<file path="config.mk">
export PLATFORM = ihp-sg13g2
export DESIGN_NAME = wr_addr_sequencer
export DESIGN_NICKNAME = d
export VERILOG_FILES = /design/src/rtl/wr_addr_sequencer.sv
export SDC_FILE = /design/constraint.sdc
export NUM_CORES = 1
export LEC_CHECK = 0
export ABC_AREA = 1
export ABC_CLOCK_PERIOD_IN_PS = 1490
export BUFFER_PORTS_ARGS = -buffer_cell sg13g2_buf_2
export CORE_MARGIN = 20
export CORE_UTILIZATION = 50
export DETAILED_ROUTE_END_ITERATION = 10
export GPL_ROUTABILITY_DRIVEN = 0
export GPL_TIMING_DRIVEN = 0
export PLACE_DENSITY = 0.81
export SYNTH_ARGS = -nofsm -noshare
export SYNTH_HDL_FRONTEND = slang
export SYNTH_SLANG_ARGS = --single-unit
</file>
<file path="constraint.sdc">
create_clock -name clk_i -period 1.49 [get_ports clk_i]
set_clock_uncertainty 0.15 [all_clocks]
set_input_delay 0.0745 -clock clk_i [delete_from_list [all_inputs] [get_ports clk_i]]
set_output_delay 0.0745 -clock clk_i [all_outputs]
set_load 0.01 [all_outputs]
</file>
<file path="src/rtl/wr_addr_sequencer.sv">
// ---------------------------------------------------------------------------
// wr_addr_sequencer
//
// Free-running write-address sequencer for the digitizer sample ring. The
// write address is generated internally by a wrapping counter. The ring
// freezes a programmable number of addresses after a trigger. The trigger and
// stop addresses are reported to readout, and a resume strobe restarts the ring.
// The address is re-timed through a register pipeline. The last register of
// that pipeline drives the address pins directly, with no logic after it.
//
// Parameters
//   WIDTH      address width in bits
//   MAX_ADDR   last address before the counter wraps to 0 (< 2**WIDTH)
//   OUT_DELAY  register stages from the internal counter to wraddr_o (>= 1)
//
// Ports
//   clk_i        in   write clock, all logic on the rising edge
//   rst_i        in   asynchronous reset, active high
//   enable_i     in   level: 1 lets the sequencer run, 0 returns it to IDLE
//   trig_i       in   trigger strobe, only accepted in RUN
//   resume_i     in   strobe releasing HALT back to RUN
//   posttrig_i   in   post-trigger address count, captured on the trigger
//   wraddr_o     out  write address, counter delayed by OUT_DELAY cycles
//   running_o    out  1 while in RUN or POST
//   halted_o     out  1 while in HALT
//   trig_addr_o  out  counter value at the accepted trigger (binary)
//   stop_addr_o  out  counter value held in HALT (binary)
//
// Configuration macro
//   WRADDR_GRAY_EN  when defined, the final pipeline stage registers the Gray
//                   code of the address, so wraddr_o is Gray-coded with the
//                   same latency. trig_addr_o and stop_addr_o stay binary.
//                   When undefined, wraddr_o is plain binary.
// ---------------------------------------------------------------------------
module wr_addr_sequencer #(
    parameter int WIDTH     = 10,
    parameter int MAX_ADDR  = 1023,
    parameter int OUT_DELAY = 2
) (
    input  logic             clk_i,
    input  logic             rst_i,
    input  logic             enable_i,
    input  logic             trig_i,
    input  logic             resume_i,
    input  logic [WIDTH-1:0] posttrig_i,
    output logic [WIDTH-1:0] wraddr_o,
    output logic             running_o,
    output logic             halted_o,
    output logic [WIDTH-1:0] trig_addr_o,
    output logic [WIDTH-1:0] stop_addr_o
);

    typedef enum logic [1:0] {
        IDLE = 2'd0,
        RUN  = 2'd1,
        POST = 2'd2,
        HALT = 2'd3
    } state_t;

    state_t           state_q;
    state_t           state_nxt;
    logic [WIDTH-1:0] cnt_q;
    logic [WIDTH-1:0] cnt_inc;
    logic [WIDTH-1:0] remain_q;
    logic [WIDTH-1:0] trig_addr_q;
    logic [WIDTH-1:0] stop_addr_q;
    logic             running_q;
    logic             halted_q;

    // The counter wraps explicitly at MAX_ADDR rather than relying on
    // overflow, so rings shorter than 2**WIDTH never emit out-of-range addresses.
    always_comb begin
        cnt_inc = (cnt_q == WIDTH'(MAX_ADDR)) ? '0 : cnt_q + WIDTH'(1);
    end

    // The next state is computed separately so that running/halted can be
    // registered from it. The flags then change on the same edge as the state register.
    // A low enable_i wins over every other condition.
    always_comb begin
        state_nxt = state_q;
        if (!enable_i) begin
            state_nxt = IDLE;
        end else begin
            case (state_q)
                IDLE:    state_nxt = RUN;
                RUN:     if (trig_i) state_nxt = POST;
                POST:    if (remain_q == '0) state_nxt = HALT;
                HALT:    if (resume_i) state_nxt = RUN;
                default: state_nxt = IDLE;
            endcase
        end
    end

    // Main sequencer: state register, counter, post-trigger countdown and the
    // reported addresses. The counter still advances on the trigger cycle itself.
    // POST spends one extra cycle with remain==0 to latch the stop address.
    // This gives stop = trig + posttrig + 1 modulo the ring length.
    // Triggers outside RUN are dropped here, not queued.
    always_ff @(posedge clk_i or posedge rst_i) begin
        if (rst_i) begin
            state_q     <= IDLE;
            cnt_q       <= '0;
            remain_q    <= '0;
            trig_addr_q <= '0;
            stop_addr_q <= '0;
            running_q   <= 1'b0;
            halted_q    <= 1'b0;
        end else begin
            state_q   <= state_nxt;
            running_q <= (state_nxt == RUN) || (state_nxt == POST);
            halted_q  <= (state_nxt == HALT);
            if (enable_i) begin
                case (state_q)
                    RUN: begin
                        cnt_q <= cnt_inc;
                        if (trig_i) begin
                            trig_addr_q <= cnt_q;
                            remain_q    <= posttrig_i;
                        end
                    end
                    POST: begin
                        if (remain_q != '0) begin
                            cnt_q    <= cnt_inc;
                            remain_q <= remain_q - WIDTH'(1);
                        end else begin
                            stop_addr_q <= cnt_q;
                        end
                    end
                    default: begin
                    end
                endcase
            end
        end
    end

    // Output re-timing. Every stage shifts on every cycle, so wraddr_o settles
    // on the held counter value OUT_DELAY cycles after the counter stops.
    // The optional Gray encode sits in front of the final register, not after it.
    // This keeps the pin register free of logic.
    logic [WIDTH-1:0] last_in;
    logic [WIDTH-1:0] last_enc;
    logic [WIDTH-1:0] wraddr_q;

    generate
        if (OUT_DELAY == 1) begin : g_direct
            assign last_in = cnt_q;
        end else begin : g_chain
            logic [WIDTH-1:0] mid_q [OUT_DELAY-1];

            // Intermediate delay stages between the counter and the pin register.
            always_ff @(posedge clk_i or posedge rst_i) begin
                if (rst_i) begin
                    for (int i = 0; i < OUT_DELAY - 1; i++) begin
                        mid_q[i] <= '0;
                    end
                end else begin
                    mid_q[0] <= cnt_q;
                    for (int i = 1; i < OUT_DELAY - 1; i++) begin
                        mid_q[i] <= mid_q[i-1];
                    end
                end
            end

            assign last_in = mid_q[OUT_DELAY-2];
        end
    endgenerate

`ifdef WRADDR_GRAY_EN
    assign last_enc = last_in ^ (last_in >> 1);
`else
    assign last_enc = last_in;
`endif

    // Final pin register. Nothing sits between it and wraddr_o, so it can be
    // packed into the I/O block.
    always_ff @(posedge clk_i or posedge rst_i) begin
        if (rst_i) begin
            wraddr_q <= '0;
        end else begin
            wraddr_q <= last_enc;
        end
    end

    assign wraddr_o    = wraddr_q;
    assign running_o   = running_q;
    assign halted_o    = halted_q;
    assign trig_addr_o = trig_addr_q;
    assign stop_addr_o = stop_addr_q;

endmodule

</file>
Word level (Yosys, flattened, before mapping)
Index checks and enable logic that the tools add are counted.
Storage, ports and cells
  register bits: 64
  word-level logic and storage cells: 41
Operators by class
  $add $sub $neg: 2
  equal/unequal tests: 9
  mux-type cells: 11
  bitwise logic cells: 1
  reduce and logical (&&, ||, !) cells: 9
Operator list (number)
  $mux W10: 4
  $pmux W10 S2: 2
  $add A10 B1 Y10 const B: 1
  $eq A10 B10 Y1 const B: 1
  $logic_not A10 Y1: 1
  $reduce_bool A10 Y1: 1
  $sub A10 B1 Y10 const B: 1
  $reduce_and A3 Y1: 3
  $eq A2 B2 Y1 const B: 4
  $mux W2: 4
  $pmux W2 S4: 1
  $eq A2 B1 Y1 const B: 2
  $ne A2 B2 Y1 const B: 2
  $reduce_and A4 Y1: 1
  $logic_not A2 Y1: 1
  $reduce_bool A2 Y1: 1
  $logic_or A1 B1 Y1: 1
  $not A1 Y1: 1

Longest topological paths before layout
Gate-level depths: netlist of run 1.
  depth in word-level cells: 6
  depth in mapped cells: 9

Least setup slack after synthesis of run 1
Ideal clock, no wire load.
  kind: reg-to-reg
  start: reg remain_q[0]
  end: reg stop_addr_q[0] (netlist: stop_addr_o[0])
  library setup time: 0.127 ns
  arrival time: 1.141 ns
  required time: 1.213 ns
  slack: 0.072 ns
  stages on the path, launching flop included: 8
  path buffers: 1
  cells stage by stage: dfrbpq_1 > nor2_2 > nand4_1 > nor3_2 > nand4_1 > nand3b_1 > buf_4 > o21ai_1
Between the ends
  word-level cells in the longest chain between the ends: 3
Ends and longest elaborated chain
  start, declared: line 64  | logic [WIDTH-1:0] remain_q;
  start signal, assigned: line 118  | remain_q <= posttrig_i;
  start signal, assigned: line 124  | remain_q <= remain_q - WIDTH'(1);
  $reduce_bool A10 Y1: line 122  | if (remain_q != '0) begin
  $not A1 Y1 (no line)
  $reduce_and A3 Y1 (no line)
  end signal, assigned: line 126  | stop_addr_q <= cnt_q;
  end, declared: line 66  | logic [WIDTH-1:0] stop_addr_q;
No other way between the ends.
A chain may end at the register's enable or synchronous reset.

Worst setup path in the final report of run 1
  start: reg remain_q[0]
  end: reg cnt_q[8]
Between the ends
  word-level cells in the longest chain between the ends: 3
Ends and longest elaborated chain
  $reduce_bool A10 Y1: line 122
  $ne A2 B2 Y1 (no line)
  $reduce_and A3 Y1 (no line)
  end signal, assigned: line 115  | cnt_q <= cnt_inc;
  end signal, assigned: line 123  | cnt_q <= cnt_inc;
  end, declared: line 62  | logic [WIDTH-1:0] cnt_q;
No other way between the ends.

==> results of run 1 <==
-- Yosys cell counts, drive strengths merged, types with 3 or more instances --
cell / n / area (um^2)
a22oi: 3 / 32.5
nand2: 84 / 624
nor2: 16 / 120
xnor2: 6 / 87.1
buf: 7 / 88.9
nor2b: 3 / 27.2
o21ai: 25 / 227
nand3: 14 / 127
inv: 30 / 163
a21oi: 7 / 68.9
dfrbpq: 64 / 3140
nor3: 4 / 43.5
-- power breakdown --
part / internal, W / switching (W)
logic: 0.000276 / 0.000328
registers: 0.00273 / 0.000106
clock network: 0.000807 / 0.000467
total: 0.00382 / 0.000901
-- what timing repair did --
item	CTS	global route
pin swaps	14	12
hold buffers	15	0
setup endpoints to repair	32	33
cloned	0	0
gates resized for setup	18	33
setup buffers	13	8
hold endpoints to repair	19	0
-- cell type report --
cell class                      count  area [um^2]
Clock buffer                       17          392
Sequential cell                    64         3140
Timing Repair Buffer              100         1090
Inverter                           30          165
Fill cell                         401         2850
Buffer                              7         98.0
Multi-Input combinational cell    171         1560
-- through the flow --
stage	setup TNS [ps]	area, um^2	instances
2_1_floorplan	0	4860	272
3_3_place_gp	-3300	5280	318
3_5_place_dp	-7030	5410	337
4_1_cts	-198	6230	381
5_1_grt	-2430	6450	389
6_report	-8.22	6450	389
-- cell families (layout without fill, tap and decap cells) --
logic type / Yosys count / in the layout / synth area share
AOI/OAI and AO/OA: 36 / 36 / 0.0702
xor gates and xnor gates: 7 / 7 / 0.0209
buffers and inverters: 37 / 154 / 0.0519
DFF: 64 / 64 / 0.646
muxes: 1 / 1 / 0.00374
and+or+nand+nor: 127 / 127 / 0.208
-- state kept, by name, summed over array words and instances, names as in the netlist --
signal / cells
halted_o: 1
trig_addr_o: 10
cnt_q: 10
wraddr_o: 10
running_o: 1
state_q: 2
remain_q: 10
stop_addr_o: 10
g_chain.mid_q: 10
-- routing by layer --
| metal | routed length [um] | share of wire | vias to the layer above |
|---|---|---|---|
| Metal3 | 3900 | 0.41 | 56 |
| Metal1 | - | - | 1158 |
| Metal5 | 18 | 0.0019 | - |
| Metal4 | 377 | 0.039 | 2 |
| Metal2 | 5280 | 0.55 | 1000 |
-- worst max-delay path: cells and delay by family, from the launching register on --
kind | cells | cell delay (ps)
AND/OR/NAND/NOR | 8 | 730
flip-flops | 1 | 190
buffers and inverters | 3 | 300
-- worst max path at each step --
stage	start	endpoint	slack [ps]	depth (start not counted)
after floorplan	remain_q[0]	stop_addr_o[0]	70	7
after global placement	remain_q[0]	stop_addr_o[4]	-120	7
after detailed placement	remain_q[0]	stop_addr_o[4]	-320	8
after CTS	remain_q[1]	cnt_q[4]	-40	11
after global routing	remain_q[0]	cnt_q[8]	-130	11
final	remain_q[0]	cnt_q[8]	-8	11
==> metrics.cfg, run 1 <==
[run_status]
outcome = complete, but fails checks
violations = fanout limit, setup timing

[setup_path]
cp_max_fo = 8
worst_r2r_endpoint = cnt_q[8]
slowest_delay_ps = 190
startpoint_type = flop
endpoint_kind = flop
cpMostUsedCell = nand4_1
rrSetupSlack_ps = -8
slowest_stage = dfrbpq_2
reg2reg_from = remain_q[0]
critPathRequiredTime_ps = 1550
r2r_cells = 11
cp_cell_sequence = nor2_2, nand4_1, nor3_2, nand4_1, buf_1, nand2_2, nand2b_2, buf_8, buf_16, nand3_1, nand2_1
arrival_ps = 1550
crit_type = reg -> reg

[power_and_ir_drop]
total_power_w = 0.00472
powerDensity_nw_per_um2 = 731
peakVddDrop_mv = 5.88
p_leak_nw = 233

[timing]
tightest_slew_ps = 267
fin_crit_ps = 1500
max_slew_margin = 0.894
setup_violations = 1
post-route-period-util = 1.01
rsz0062_at_grt = yes
timing.hold.ws_ps = 38.0
drv_fanout = 1
fmax_mhz = 667
fin_ws_ps = -8.22
hold_violations = 0
slew_viol_final = 0

[routing]
routed_via_density = 5.70
vias = 2216
first_pass_iters = 4
route.detailed.drc = 0
antenna_left = 0
drt-initial-drc-count = 140
wl_per_cell_um = 24.6
wl_mm = 9.57

[grt]
metal3_usage = 0.0983
grt-busiest-layer = Metal2
metal2_usage = 0.183
grt_pass1_vias = 2161
grt_pass1_wl_mm = 14.3
grt_usage = 0.0678
grt_overflow = 0
grt_max_degree = 17
antenna_found_initial = 0
grtUsagemetal4 = 0.000966

[clock_tree]
cts_tree = done
cts_buffers = 17
clockBufferDepth = 2
clock-sinks = 64
ctsHtreeMaxLevel = 4
clk_latency_ps = 330
cts-root-buf = buf_4
cts.clk_slew.worst_paths_ps = 30

[cells_and_area]
fin_nets = 406
final_common_cell = dfrbpq_1
diodes = 0
layout_common_cells = 61 x dfrbpq_1, 58 x nand2_1, 48 x buf_2
drive_gt1_frac = 0.290
area_growth_pct = 32.8
final_util = 0.694

[min_path]
holdPathStages = 0
hold_path_end = wraddr_o[4]
hold_class = reg -> reg
min_from = g_chain.mid_q[4]

[die]
fp-row-count = 25
num_io_pins = 47
taps = 0
dieArea_um2 = 19200
die_height_um = 139
initial_utilization = 0.522
die_w_um = 139
core_region_area_um2 = 9300

[logic_synthesis]
yosysWarnings = 1
ys_ff_latch = 64
synth_ff_type = dfrbpq_1
synth_cell_types = 26
syn-num-nets = 287
syn_inst = 272
synth_area_um2 = 4860
yosysSeqAreaShare = 0.646
syn_avg_cell_area_um2 = 17.9

[place]
io_buffers = 46
dp_hpwl_mm = 6.36
dp_slack_ps = -319

[job]
cap_violations = 0

Note: power is estimated with default switching activity, not from simulation.
==> inputs of run 2 (changes only) <==
Settings changed: ABC_AREA 1 to default, CORE_UTILIZATION 50 to 49, PLACE_DENSITY 0.81 to 0.8, SKIP_LAST_GASP from default to 1.
==> run 2 against run 1 <==
Compared with the run above: the flow finishes with violations (fanout limit); via count is 17% lower; clock-buffer cell count stayed put; sequential share of layout area is 3.8 points higher; non-clock buffer count is 14 lower; first-iteration DRC count is 39% lower; clock power hardly changed; sequential power is 6% higher; area after synthesis is 3.0% lower; die area is 0.69% lower; hold slack better by 4.9 ps; worst setup slack better by 58 ps.
==> metrics.cfg, run 2 <==
[die]
fp-row-count = 25
die_height_um = 138
taps = 0
die_w_um = 138
initial_utilization = 0.509
num_io_pins = 47
core_region_area_um2 = 9250
dieArea_um2 = 19100

[logic_synthesis]
syn-num-nets = 216
yosysTopAreaCell = dfrbpq_1
yosysSeqAreaShare = 0.665
synth_most_common_cell = dfrbpq_1
netlist.area_leader.share = 0.665
synth_cell_types = 28
synth_ff_type = dfrbpq_1
synth_area_um2 = 4710
syn_inst = 201
synth_area_leaders = dfrbpq_1 67%, mux2_1 7.7%, o21ai_1 3.5%, a21oi_1 2.1%, nor2_1 1.5%
ys_ff_latch = 64
syn_avg_cell_area_um2 = 23.5
yosys-top-cells-count = 64 x dfrbpq_1, 20 x mux2_1, 18 x o21ai_1
yosysWarnings = 1

[setup_path]
rrSetupSlack_ps = 50
crit_type = reg -> reg
cp_max_fo = 8
endpoint_kind = flop
arrival_ps = 1490
critPathRequiredTime_ps = 1540
startpoint_type = flop

[timing]
hold_violations = 0
fmax_mhz = 694
slew_viol_final = 0
fin_crit_ps = 1440
max_slew_margin = 0.897
drv_fanout = 1
setup_violations = 0
post-route-period-util = 0.967
rsz0062_at_grt = yes
tightest_slew_ps = 257
tns_ps = 0
timing.hold.ws_ps = 42.9

[routing]
wl_metal3_mm = 3.37
route.detailed.drc = 0
routed_via_density = 6.08
vias = 1847
wl_per_cell_um = 25.8
antenna_left = 0
first_pass_iters = 4
drt-initial-drc-count = 85
wl_metal4_um = 86
wl_mm = 7.84
metal2_length_mm = 4.38

[clock_tree]
cts-root-buf = buf_4
cts_tree = done
clk_latency_ps = 320
cts_buffers = 17
ctsHtreeMaxLevel = 4
clockBufferDepth = 2
clock-sinks = 64
cts.clk_slew.worst_paths_ps = 30

[min_path]
hold_class = reg -> reg

[power_and_ir_drop]
powerDensity_nw_per_um2 = 791
p_leak_nw = 253
p_sw_w = 0.000853
clkPwrFrac = 0.264
swShare = 0.180
p_seq_frac = 0.636
pwr-share-comb = 0.101
p_int_w = 0.00388
peakVddDrop_mv = 5.84

[cells_and_area]
fin_nets = 321
diodes = 0
drive_gt1_frac = 0.266
area_growth_pct = 26.9
layout_common_cells = 62 x dfrbpq_1, 50 x buf_2, 24 x buf_1
final_common_cell = dfrbpq_1

[grt]
antenna_found_initial = 0
grt_overflow = 0
grt_pass1_wl_mm = 11.8
grt_pass1_vias = 1862
grt_max_degree = 17
grt_usage = 0.0550

[place]
dp_hpwl_mm = 5.60
io_buffers = 46

[run_status]
outcome = complete, but fails checks
violations = fanout limit

[job]
cap_violations = 0

-- run 2: layer usage --
metal	global-route usage	share of wire	vias to the layer above
Metal1	-	-	967
Metal2	0.139	0.56	861
Metal3	0.0870	0.43	19
Metal4	0	0.011	0
Metal5	0	0	-
-- run 2: metrics by stage --
| step | std cells | setup WS (ps) | util | power, W | cell area [um^2] |
|---|---|---|---|---|---|
| 4_1_cts | 296 | 7.50 | 0.637 | 0.00475 | 5900 |
| 3_5_place_dp | 263 | -299 | 0.567 | 0.00347 | 5250 |
| 5_1_grt | 304 | -12.6 | 0.646 | 0.00489 | 5980 |
| 3_3_place_gp | 247 | 88.2 | 0.555 | 0.00344 | 5130 |
| 6_report | 304 | 49.4 | 0.646 | 0.00473 | 5980 |
| 2_1_floorplan | 201 | 221 | - | 0.00324 | 4720 |
-- run 2: final cells by class --
class / count / area [um^2]
fill: 417 / 3270
timing repair buffer: 86 / 862
buffer: 7 / 94.3
multi-input combinational: 125 / 1460
clock buffer: 17 / 392
inverter: 5 / 29.0
sequential: 64 / 3140
-- run 2: worst paths after layout --
kind	from	end	cells after the start
setup / recovery	state_q[0]	stop_addr_o[0]	8
hold / removal	g_chain.mid_q[0]	wraddr_o[0]	0
setup reg to reg	state_q[0]	stop_addr_o[0]	8
hold reg to reg	g_chain.mid_q[0]	wraddr_o[0]	0
max in group asynchronous	rst_i	wraddr_o[9]	5
min in group asynchronous	rst_i	stop_addr_o[6]	3
-- run 2: worst max-delay path, stage by stage (launching register included) --
cell and delay, ps:
dfrbpq_2 210, nand2b_1 110, buf_2 100, buf_4 100, nor4_2 140, and3_1 180, buf_8 90, buf_8 80
mux2_1 160
-- run 2: cells by family after synthesis --
logic type | synth area share
flip-flops | 0.665
AND/OR/NAND/NOR | 0.120
AO/OA/AOI/OAI | 0.0808
multiplexers | 0.0770
buffers and inverters | 0.0258
XOR/XNOR | 0.0308
-- run 2: power groups by stage --
stage | Sequential (W) | Combinational, W | Clock [W]
finish | 0.00301 | 0.000477 | 0.00125
floorplan | 0.00301 | 0.000231 | 0
global route | 0.00304 | 0.000527 | 0.00133
detailed placement | 0.00302 | 0.000444 | 0
CTS | 0.00301 | 0.000477 | 0.00126
global placement | 0.00301 | 0.000422 | 0
-- run 2: repair_timing --
action,in CTS,in global routing
endpoints found under the setup margin,17,21
pin swaps,3,4
setup buffers,2,8
hold endpoints to repair,14,0
hold buffers,14,0
gates resized for setup,5,4
==> inputs of run 3 (changes only) <==
Settings changed: ABC_AREA from default to 1, CORE_UTILIZATION 49 to 50, PLACE_DENSITY 0.8 to 0.81.
==> run 3 against run 2 <==
Compared with the run above: the run ends with fanout limit, setup timing unresolved; clock power barely moved; via count rose by 20%; combinational power rose by 27%; register-to-register slack got worse by 60 ps; sequential power fell by 6%; worst setup slack got worse by 55 ps.
==> metrics.cfg, run 3 (synthesis results as in run 1) <==
[clock_tree]
cts_buffers = 17
clock-sinks = 64
clockBufferDepth = 2
cts_tree = done
cts.clk_slew.worst_paths_ps = 30
clk_latency_ps = 330
cts-root-buf = buf_4
ctsHtreeMaxLevel = 4

[place]
dp_hpwl_mm = 6.36
dp_slack_ps = -319
io_buffers = 46

[setup_path]
startpoint_type = flop
crit_type = reg -> reg
endpoint_kind = flop
critPathRequiredTime_ps = 1550
arrival_ps = 1550
cp_max_fo = 8

[min_path]
hold_class = reg -> reg

[timing]
hold_violations = 0
fin_ws_ps = -5.66
post-route-period-util = 1.00
slew_viol_final = 0
setup_violations = 1
fmax_mhz = 669
fin_crit_ps = 1500
max_slew_margin = 0.893
rsz0062_at_grt = yes
tightest_slew_ps = 268
drv_fanout = 1

[grt]
grt_overflow = 0
antenna_found_initial = 0
grt_usage = 0.0678
grt_pass1_vias = 2161
grt_pass1_wl_mm = 14.3
grt_max_degree = 17

[cells_and_area]
final_util = 0.693
fill_cells = 401
drive_gt1_frac = 0.288
final_common_cell = dfrbpq_1
layout_common_cells = 61 x dfrbpq_1, 58 x nand2_1, 48 x buf_2
area_growth_pct = 32.7
diodes = 0
fin_nets = 406

[power_and_ir_drop]
peakVddDrop_mv = 5.88
p_leak_nw = 233
pwr-share-comb = 0.128
p_seq_frac = 0.602
p_int_w = 0.00382
p_sw_w = 0.000900
clkPwrFrac = 0.270
swShare = 0.191
powerDensity_nw_per_um2 = 732

[die]
die_height_um = 139
core_region_area_um2 = 9300
die_w_um = 139
num_io_pins = 47
dieArea_um2 = 19200
fp-row-count = 25
taps = 0
initial_utilization = 0.522

[routing]
route.detailed.drc = 0
wl_per_cell_um = 24.5
drt-initial-drc-count = 118
vias = 2218
routed_via_density = 5.70
wl_mm = 9.54
antenna_left = 0
first_pass_iters = 5

[run_status]
violations = fanout limit, setup timing
outcome = complete, but fails checks

[job]
cap_violations = 0

[run 3: metrics by stage]
step                instance area [um^2]  setup TNS [ps]  power, W  instances  hold slack, ps
CTS                                 6230            -198   0.00468        381            40.5
global route                        6450           -2430   0.00488        389            41.2
floorplan                           4860               0   0.00314        272            33.6
finish                              6450           -5.66   0.00472        389            38.1
global placement                    5280           -3300   0.00331        318            34.4
detailed placement                  5410           -7030   0.00335        337            34.2
[run 3: area by class of cell]
cell class	count	area, um^2	area share
buffer	7	98.0	0.0152
clock buffer	17	392	0.0608
inverter	30	165	0.0256
multi-input combinational	171	1560	0.242
sequential	64	3140	0.487
timing repair buffer	100	1090	0.169
[run 3: worst paths after layout]
path / from / to / slack (ps) / cells past startpoint
worst max register to register: remain_q[0] / cnt_q[8] / -6 / 11
min in group asynchronous: rst_i / wraddr_o[4] / 300 / 4
worst max-delay path: remain_q[0] / cnt_q[8] / -6 / 11
worst min-delay path: g_chain.mid_q[4] / wraddr_o[4] / 40 / 0
max in group asynchronous: rst_i / trig_addr_o[1] / 160 / 7
worst min register to register: g_chain.mid_q[4] / wraddr_o[4] / 40 / 0
[run 3: repair_timing]
action / 4_1_cts / 5_1_grt
gates resized for setup: 18 / 32
endpoints found under the hold margin: 19 / 0
setup endpoints to repair: 32 / 33
hold buffers: 15 / 0
pin swaps: 14 / 12
setup buffers: 13 / 8
[run 3: per-layer routing]
layer / GRT usage / vias to the layer above / wire length, um
Metal5: 0 / - / 0
Metal4: 0.000966 / 0 / 435
Metal3: 0.0983 / 60 / 3930
Metal2: 0.183 / 1000 / 5180
Metal1: - / 1158 / -
[run 3: critical path, stage by stage (launching register included)]
cell      delay [ps]
dfrbpq_2         190
nor2_2            60
nand4_1          150
nor3_2           120
nand4_1          140
buf_1            110
nand2_2           60
nand2b_2         100
buf_8            110
buf_16            80
nand3_1           40
nand2_1           60
[run 3: power by group through the flow]
stage / clock, W / sequential, W / combinational [W]
after floorplan: 0 / 0.00286 / 0.000287
after global placement: 0 / 0.00285 / 0.000458
after detailed placement: 0 / 0.00286 / 0.000489
after CTS: 0.00127 / 0.00284 / 0.000568
after global routing: 0.00135 / 0.00286 / 0.000667
final: 0.00127 / 0.00284 / 0.000605
